--- src/rtl/gigatron_spi_pkg.sv ---
// Shared definitions for the Gigatron SPI responder: default parameters,
// responder state encoding and the SPI edge classifier.
package gigatron_spi_pkg;

  localparam logic [7:0] SPI_FILL_DEFAULT = 8'hFF;
  localparam int         SPI_SYNC_DEFAULT = 2;

  typedef struct packed {
    logic lead;
    logic trail;
  } spi_edge_t;

  typedef enum logic [1:0] {
    ST_LOCKOUT,
    ST_IDLE,
    ST_SEL
  } spi_state_t;

  // Leading edge leaves the idle level, trailing edge returns to it.
  function automatic spi_edge_t spi_edges(input logic prev, input logic cur,
                                          input logic idle);
    spi_edge_t e;
    e.lead  = (prev == idle) && (cur != idle);
    e.trail = (prev != idle) && (cur == idle);
    return e;
  endfunction

endpackage

--- src/rtl/spi_sync_edge.sv ---
// N-stage synchronizer for one asynchronous SPI pin, plus leading/trailing
// edge strobes relative to the pin's idle level.
module spi_sync_edge
  import gigatron_spi_pkg::*;
#(
  parameter int   STAGES = SPI_SYNC_DEFAULT,
  parameter logic IDLE   = 1'b0
) (
  input  logic i_clk,
  input  logic i_rst,
  input  logic i_pin,
  output logic o_level,
  output logic o_lead,
  output logic o_trail
);

  logic [STAGES-1:0] r_sync;
  logic              r_prev;
  spi_edge_t         w_edge;

  // NOTE: the synchronizer chain is deliberately left unreset so that after
  // reset it still reflects the real pin; only the edge history is reset.
  always_ff @(posedge i_clk) begin
    r_sync[0] <= i_pin;
    for (int i = 1; i < STAGES; i++) r_sync[i] <= r_sync[i-1];
  end

  always_ff @(posedge i_clk) begin
    if (i_rst) r_prev <= IDLE;
    else       r_prev <= r_sync[STAGES-1];
  end

  assign o_level = r_sync[STAGES-1];
  assign w_edge  = spi_edges(r_prev, o_level, IDLE);
  assign o_lead  = w_edge.lead;
  assign o_trail = w_edge.trail;

endmodule

--- src/rtl/spi_responder.sv ---
// SPI mode CPOL/CPHA=0 target for the Gigatron bit-banged master: oversampled
// pins in the CLK domain, byte-wide valid/ready RX and TX streams.
module spi_responder
  import gigatron_spi_pkg::*;
#(
  parameter logic       CPOL        = 1'b0,
  parameter logic [7:0] FILL        = SPI_FILL_DEFAULT,
  parameter int         SYNC_STAGES = SPI_SYNC_DEFAULT
) (
  input  logic       CLK,
  input  logic       RST,
  input  logic       SCK,
  input  logic       MOSI,
  input  logic       nSS,
  output logic       MISO,
  output logic       MISO_OE,
  output logic [7:0] RX_DATA,
  output logic       RX_VALID,
  input  logic       RX_READY,
  output logic       RX_OVR,
  input  logic [7:0] TX_DATA,
  input  logic       TX_VALID,
  output logic       TX_READY,
  output logic       TX_UNDR
);

  logic w_sck_lead, w_sck_trail, w_unused_sck_level;
  logic w_nss_s, w_nss_lead, w_nss_trail;
  logic w_mosi_s, w_unused_mosi_lead, w_unused_mosi_trail;

  spi_sync_edge #(.STAGES(SYNC_STAGES), .IDLE(CPOL)) u_sync_sck (
    .i_clk(CLK), .i_rst(RST), .i_pin(SCK),
    .o_level(w_unused_sck_level), .o_lead(w_sck_lead), .o_trail(w_sck_trail)
  );

  spi_sync_edge #(.STAGES(SYNC_STAGES), .IDLE(1'b1)) u_sync_nss (
    .i_clk(CLK), .i_rst(RST), .i_pin(nSS),
    .o_level(w_nss_s), .o_lead(w_nss_lead), .o_trail(w_nss_trail)
  );

  spi_sync_edge #(.STAGES(SYNC_STAGES), .IDLE(1'b0)) u_sync_mosi (
    .i_clk(CLK), .i_rst(RST), .i_pin(MOSI),
    .o_level(w_mosi_s), .o_lead(w_unused_mosi_lead), .o_trail(w_unused_mosi_trail)
  );

  spi_state_t r_state, w_state_next;
  logic [2:0] r_bit_cnt;
  logic [7:0] r_rx_shift, r_rx_data, r_tx_shift, r_hold;
  logic       r_rx_valid, r_rx_ovr, r_hold_full, r_tx_undr;
  logic       w_select, w_deselect, w_shift_in, w_shift_out, w_load;
  logic [7:0] w_rx_byte;

  // State register.
  always_ff @(posedge CLK) begin
    if (RST) r_state <= ST_LOCKOUT;
    else     r_state <= w_state_next;
  end

  // LOCKOUT keeps a select that was already low at reset from being taken.
  always_comb begin
    // NOTE: default first so every path assigns and no latch is inferred.
    w_state_next = r_state;
    case (r_state)
      ST_LOCKOUT: if (w_nss_s)     w_state_next = ST_IDLE;
      ST_IDLE:    if (w_nss_lead)  w_state_next = ST_SEL;
      ST_SEL:     if (w_nss_trail) w_state_next = ST_IDLE;
      default:                     w_state_next = ST_LOCKOUT;
    endcase
  end

  always_comb begin
    w_select    = (r_state == ST_IDLE) && w_nss_lead;
    w_deselect  = (r_state == ST_SEL) && w_nss_trail;
    w_shift_in  = (r_state == ST_SEL) && !w_nss_trail && w_sck_lead;
    w_shift_out = (r_state == ST_SEL) && !w_nss_trail && w_sck_trail;
    w_load      = w_select || (w_shift_out && (r_bit_cnt == 3'd0));
    MISO_OE     = (r_state == ST_SEL);
    MISO        = MISO_OE ? r_tx_shift[7] : 1'b1;
  end

  assign w_rx_byte = {r_rx_shift[6:0], w_mosi_s};

  // Receive path: shift on leading edges, hand off on the eighth.
  always_ff @(posedge CLK) begin
    if (RST) begin
      r_bit_cnt  <= 3'd0;
      r_rx_shift <= 8'h00;
      r_rx_data  <= 8'h00;
      r_rx_valid <= 1'b0;
      r_rx_ovr   <= 1'b0;
    end else begin
      r_rx_ovr <= 1'b0;
      if (r_rx_valid && RX_READY) r_rx_valid <= 1'b0;
      if (w_deselect) begin
        r_bit_cnt  <= 3'd0;
        r_rx_shift <= 8'h00;
      end else if (w_select) begin
        r_bit_cnt <= 3'd0;
      end else if (w_shift_in) begin
        r_rx_shift <= w_rx_byte;
        r_bit_cnt  <= r_bit_cnt + 3'd1;
        if (r_bit_cnt == 3'd7) begin
          if (!r_rx_valid || RX_READY) begin
            r_rx_data  <= w_rx_byte;
            r_rx_valid <= 1'b1;
          end else begin
            r_rx_ovr <= 1'b1;
          end
        end
      end
    end
  end

  // Transmit path: a load sees the holding register as it was before any
  // write in the same cycle, so a racing write lands in holding instead.
  always_ff @(posedge CLK) begin
    if (RST) begin
      r_tx_shift  <= 8'h00;
      r_hold      <= 8'h00;
      r_hold_full <= 1'b0;
      r_tx_undr   <= 1'b0;
    end else begin
      r_tx_undr <= 1'b0;
      if (w_load) begin
        if (r_hold_full) begin
          r_tx_shift  <= r_hold;
          r_hold_full <= 1'b0;
        end else begin
          r_tx_shift <= FILL;
          r_tx_undr  <= 1'b1;
        end
      end else if (w_shift_out) begin
        r_tx_shift <= {r_tx_shift[6:0], 1'b0};
      end
      if (TX_VALID && !r_hold_full) begin
        r_hold      <= TX_DATA;
        r_hold_full <= 1'b1;
      end
    end
  end

  assign RX_DATA  = r_rx_data;
  assign RX_VALID = r_rx_valid;
  assign RX_OVR   = r_rx_ovr;
  assign TX_READY = !r_hold_full;
  assign TX_UNDR  = r_tx_undr;

endmodule

--- config.mk ---
export PLATFORM = asap7
export DESIGN_NAME = spi_responder
export DESIGN_NICKNAME = d
export VERILOG_FILES = /design/src/rtl/gigatron_spi_pkg.sv /design/src/rtl/spi_sync_edge.sv /design/src/rtl/spi_responder.sv
export SDC_FILE = /design/constraint.sdc
export NUM_CORES = 1
export LEC_CHECK = 0
export CAP_MARGIN = 20
export CORE_MARGIN = 1.5
export CORE_UTILIZATION = 40
export CORNER = BC
export DETAILED_ROUTE_END_ITERATION = 8
export DONT_BUFFER_PORTS = 1
export PLACE_DENSITY = 0.6
export SYNTH_ARGS = -nofsm -noshare
export SYNTH_HDL_FRONTEND = slang
export SYNTH_SLANG_ARGS = --single-unit
--- constraint.sdc ---
# times in ps, capacitances in fF
create_clock -name CLK -period 507 [get_ports CLK]
set_clock_uncertainty 15 [all_clocks]
set_input_delay 0 -clock CLK [delete_from_list [all_inputs] [get_ports CLK]]
set_output_delay 0 -clock CLK [all_outputs]
set_load 2 [all_outputs]
# Yosys cells after proc, flatten, opt, wreduce, memory -nomap -nowiden
# Index checks and enable logic that the tools add are counted.
[totals]
input_bits = 15
word_cells = 77
output_inout_bits = 14
register_bits = 48
[classes]
muxes = 18
n_reduce_logical = 28
eq_ne = 6
n_bitwise = 9
add_sub_neg = 1
[op_table]
columns = ["op", "n"]
rows = [
  ["two-way mux 8 bit", 3],
  ["logical AND 1 bit", 12],
  ["two-way mux 1 bit", 11],
  ["NOT 1 bit", 9],
  ["two-way mux 2 bit", 3],
  ["case mux 2 bit (3 select lines)", 1],
  ["AND reduction 5 bit", 1],
  ["OR reduction 5 bit", 1],
  ["!= test 2 x 1 -> 1 bit, second input constant", 2],
  ["nonzero test 2 bit", 2],
  ["OR reduction 2 bit", 2],
  ["adder 3 x 1 -> 3 bit, second input constant", 1],
  ["equality test 3 bit, second input constant", 1],
  ["zero test 1 bit", 3],
  ["zero test 3 bit", 1],
  ["AND reduction 3 bit", 1],
  ["OR reduction 3 bit", 1],
  ["equality test 2 x 1 -> 1 bit, second input constant", 1],
  ["equality test 2 bit, second input constant", 1],
  ["zero test 2 bit", 1],
  ["logical OR 1 bit", 2],
  ["!= test 2 bit, second input constant", 1],
  ["AND reduction 2 bit", 1],
]

# Longest topological paths before layout
[depth]
depth_word = 9
mapped_depth = 7
depth_no_buf = 5

# Cells and area by module
# From an unflattened synthesis, not the netlist that was laid out.
[hier_totals]
hier_cells = 233
hier_area_um2 = 31.114
[modules_own_cells]
columns = ["mod", "seq_area_each_um2", "cells_each", "n_inst", "area_each_um2"]
rows = [
  ["spi_responder", 11.664, 209, 1, 27.046],
  ["spi_sync_edge at u_sync_mosi ...", 0.875, 8, 2, 1.327],
  ["spi_sync_edge at u_sync_nss", 0.875, 8, 1, 1.414],
]

# Least setup slack after synthesis
# Ideal clock, no wire load.
[synth_timing]
path_kind = "flip-flop to flip-flop"
startpoint = "register u_sync_nss.r_sync[1]"
endpoint = "register r_rx_data[5] (netlist: RX_DATA[5])"
period_less_slack_ps = 194.0
path_stages_with_launch = 8
path_slack_ps = 313.0
n_path_buf = 2
arrival_time_ps = 163.8
required_time_ps = 476.8
cell_sequence = "DFFHQNx1 > INVx2 > AO211x2 > OR4x1 > BUFx6f > BUFx6f > NAND2x1 > OA211x2"
[synth_via]
elab_chain_len = 5
word_cells_on_any_way = 11
cone_classes = "bitwise: 3; reduce/logical: 8"
[synth_lines]
columns = ["item", "line_no", "source"]
rows = [
  ["from (decl)", "spi_sync_edge.sv:17", "logic [STAGES-1:0] r_sync;"],
  ["logical AND 1 bit or NOT 1 bit (tied branches)", "gigatron_spi_pkg.sv:24, gigatron_spi_pkg.sv:23", ""],
  ["zero test 1 bit or logical AND 1 bit (tied branches)", "spi_responder.sv:74, gigatron_spi_pkg.sv:23", ""],
  ["logical AND 1 bit, on equally long branches", "spi_responder.sv:74, spi_responder.sv:72", ""],
  ["logical AND 1 bit or NOT 1 bit (tied branches)", "n/a", ""],
  ["AND reduction 5 bit (no line) *", "n/a", ""],
  ["to (signal assigned)", "spi_responder.sv:104", "r_rx_data <= w_rx_byte;"],
  ["to (decl)", "spi_responder.sv:48", "logic [7:0] r_rx_shift, r_rx_data, r_tx_shift, r_hold;"],
]
# Mark *: on every way between the ends. The rest lies on a longest branch, timed or not.
# A chain may end at the register's enable or synchronous reset.

# Worst setup path in the final report
[layout_timing]
startpoint = "register u_sync_nss.r_sync[1]"
endpoint = "register r_rx_data[7] (netlist: RX_DATA[7])"
# Same word-level chain as after synthesis.

==> results.json <==
{
  "worstSetupStartpoint": "u_sync_nss.r_sync[1]",
  "ios": 29,
  "first_global_vias": 1848,
  "initial_core_util": 0.417,
  "crit_family": "simple AND/OR/NAND/NOR gates",
  "status": "finished clean",
  "timing.rr.start": "u_sync_nss.r_sync[1]",
  "ys_seq_area_frac": 0.495,
  "dp_hpwl_um": 313,
  "wire_per_inst_um": 1.48,
  "clk_pin_slew_ps": 33,
  "required_ps": 525,
  "tightest_slew_ps": 110,
  "slew-limit-headroom": 0.656,
  "core_area_um2": 67.8,
  "cts_setup_buffers": 0,
  "fmax_ghz": 4.60,
  "wirelength_um": 506,
  "path_cells": "INVx2 > AO211x2 > OR4x1 > NAND2x1 > OA211x2",
  "finalSetupTns_ps": 0,
  "cts_inserted_buffers": 5,
  "drt_iter0_markers": 36,
  "viasPerCell": 5.84,
  "cts_tree": "built",
  "netlist_area_um2": 28.3,
  "cts_sinks": 48,
  "synth-async-reset-ratio": 0,
  "ys_types": 26,
  "min_path_type": "input pin to flip-flop",
  "grtUsageTotal": 0.0476,
  "vdd.ir_drop.worst_mv": 2.16,
  "cts_hold_buf": 78,
  "syn_avg_cell_area_um2": 0.139,
  "vias": 1997,
  "rows": 30,
  "cp-end-kind": "flip-flop",
  "syn_nets": 218,
  "drc": 0,
  "drive_above_1_share": 0.489,
  "mostFrequentLayoutCell": "BUFx2",
  "fin_crit_sh": 0.429,
  "grt_pass1_wl_um": 830,
  "cp_num_buf_inv": 1,
  "multi_input_area_um2": 11.8,
  "min-delay-start": "RST",
  "p_leak_uw": 0.0214,
  "power_uw": 293,
  "final_cell_mix": "BUFx2 (83), DFFHQNx1 (48), INVx1 (38), NAND2x1 (26), OA211x2 (20)",
  "drv_slew": 0,
  "max_stage_delay_ps": 60,
  "placed_area_um2": 29.3,
  "register_area_um2": 14.0,
  "rsz0062_at_grt": "no",
  "clock_tree.htree_level_count": 2,
  "period_needed_ps": 218,
  "dieHeight_um": 11.4,
  "nets": 296,
  "whs_ps": 1.60,
  "io_buffers": 0,
  "synth_ff_type": "DFFHQNx1",
  "power.density_mw_per_mm2": 8100,
  "grt.overflow.total": 0,
  "clk_latency_ps": 42,
  "synth_cells": 203,
  "cp-start-kind": "flip-flop",
  "syn2layout_area_growth_pct": 27.9,
  "ant_nets": 0,
  "grt_max_degree": 25,
  "critPathArrivalTime_ps": 235,
  "maxCapViolCount": 0,
  "clk_path_buf_depth": 2,
  "hold_viol_final": 0,
  "place.gp.congestion": 0.495,
  "post_cts_resize_count": 0,
  "fill_cells": 349,
  "crit_type": "flip-flop to flip-flop",
  "setup_viol": 0,
  "fin_area_um2": 36.1,
  "root_buffer": "BUFx2",
  "fp.dieArea_um2": 130,
  "crit_path_max_fanout": 16,
  "die_w_um": 11.4,
  "ys_warn_count": 1,
  "ys_seq_elements": 48,
  "first_pass_iters": 2,
  "diodes": 0,
  "crit_slowest_cell": "OR4x1"
}
==> synthesized netlist by cell type (2+ instances only) <==
library cell	count	area, um2
AND3x1	2	0.175
DFFHQNx1	48	14.0
AO22x1	2	0.262
OA211x2	20	2.33
NAND2x1	26	2.27
OR2x2	3	0.262
INVx1	38	1.66
OR4x1	2	0.204
BUFx6f	2	0.292
AND4x1	3	0.306
AO21x1	3	0.262
INVx2	2	0.117
AND2x2	14	1.22
OR3x1	2	0.175
AO222x2	7	1.22
NOR2x1	8	0.700
AOI211x1	7	1.22
BUFx2	5	0.365
OA21x2	2	0.204
==> worst paths after layout <==
path,to,slack (ps),depth (start not counted)
hold / removal,u_sync_sck.r_prev,2,6
setup reg to reg,RX_DATA[7],289,5
hold reg to reg,u_sync_mosi.r_sync[1],14,1
setup / recovery,RX_DATA[7],289,5
==> cell type report <==
| cell class | instances | area share |
|---|---|---|
| well taps | 60 | 0.0484 |
| inverters | 40 | 0.0492 |
| flip-flops and latches | 48 | 0.387 |
| clock buffers | 7 | 0.0286 |
| multi-input cells | 108 | 0.327 |
| repair buffers | 78 | 0.157 |
| clock inverters | 1 | 0.00202 |
==> kinds of logic after synthesis <==
family,after synthesis,synth area share
flops,48,0.495
simple gates,63,0.202
compound gates,44,0.211
buf+inv,47,0.0862
xor+xnor,1,0.00568
==> per-layer routing <==
layer / wire length, um / track usage / vias to the layer above
M1: - / - / 831
M6: 0 / 0 / 0
M7: 0 / 0 / -
M3: 240 / 0.0910 / 73
M2: 217 / 0.108 / 1072
M5: 17 / 0.0148 / 0
M4: 31 / 0.0185 / 21
==> registers in the layout, indices dropped and copies added (netlist names), 2 cells and up <==
name / count
u_sync_nss.r_sync: 2
RX_DATA: 8
r_hold: 8
r_rx_shift: 7
u_sync_sck.r_sync: 2
u_sync_mosi.r_sync: 2
r_tx_shift: 8
r_state: 2
r_bit_cnt: 3
==> where the power goes <==
part | leakage, uW | internal, uW | switching (uW)
logic | 0.0127 | 21.1 | 15.6
clock network | 0.000951 | 54.4 | 48.4
registers | 0.00775 | 149 | 4.65
total | 0.0214 | 224 | 68.6
==> worst reg2reg max path, delay by kind of cell (launching register included) <==
kind	cells	stage delay (ps)
AOI/OAI and AO/OA	2	44
and+or+nand+nor	2	82
buffers and inverters	1	13
DFF	1	56
==> through the flow <==
| stage | utilization | instances | setup slack, ps |
|---|---|---|---|
| floorplan | - | 203 | 313 |
| detailed placement | 0.433 | 256 | 292 |
| finish | 0.533 | 342 | 289 |
| global route | 0.533 | 342 | 282 |
| global placement | 0.433 | 256 | 295 |
| CTS | 0.533 | 342 | 291 |
(Power assumes the default switching activity.)
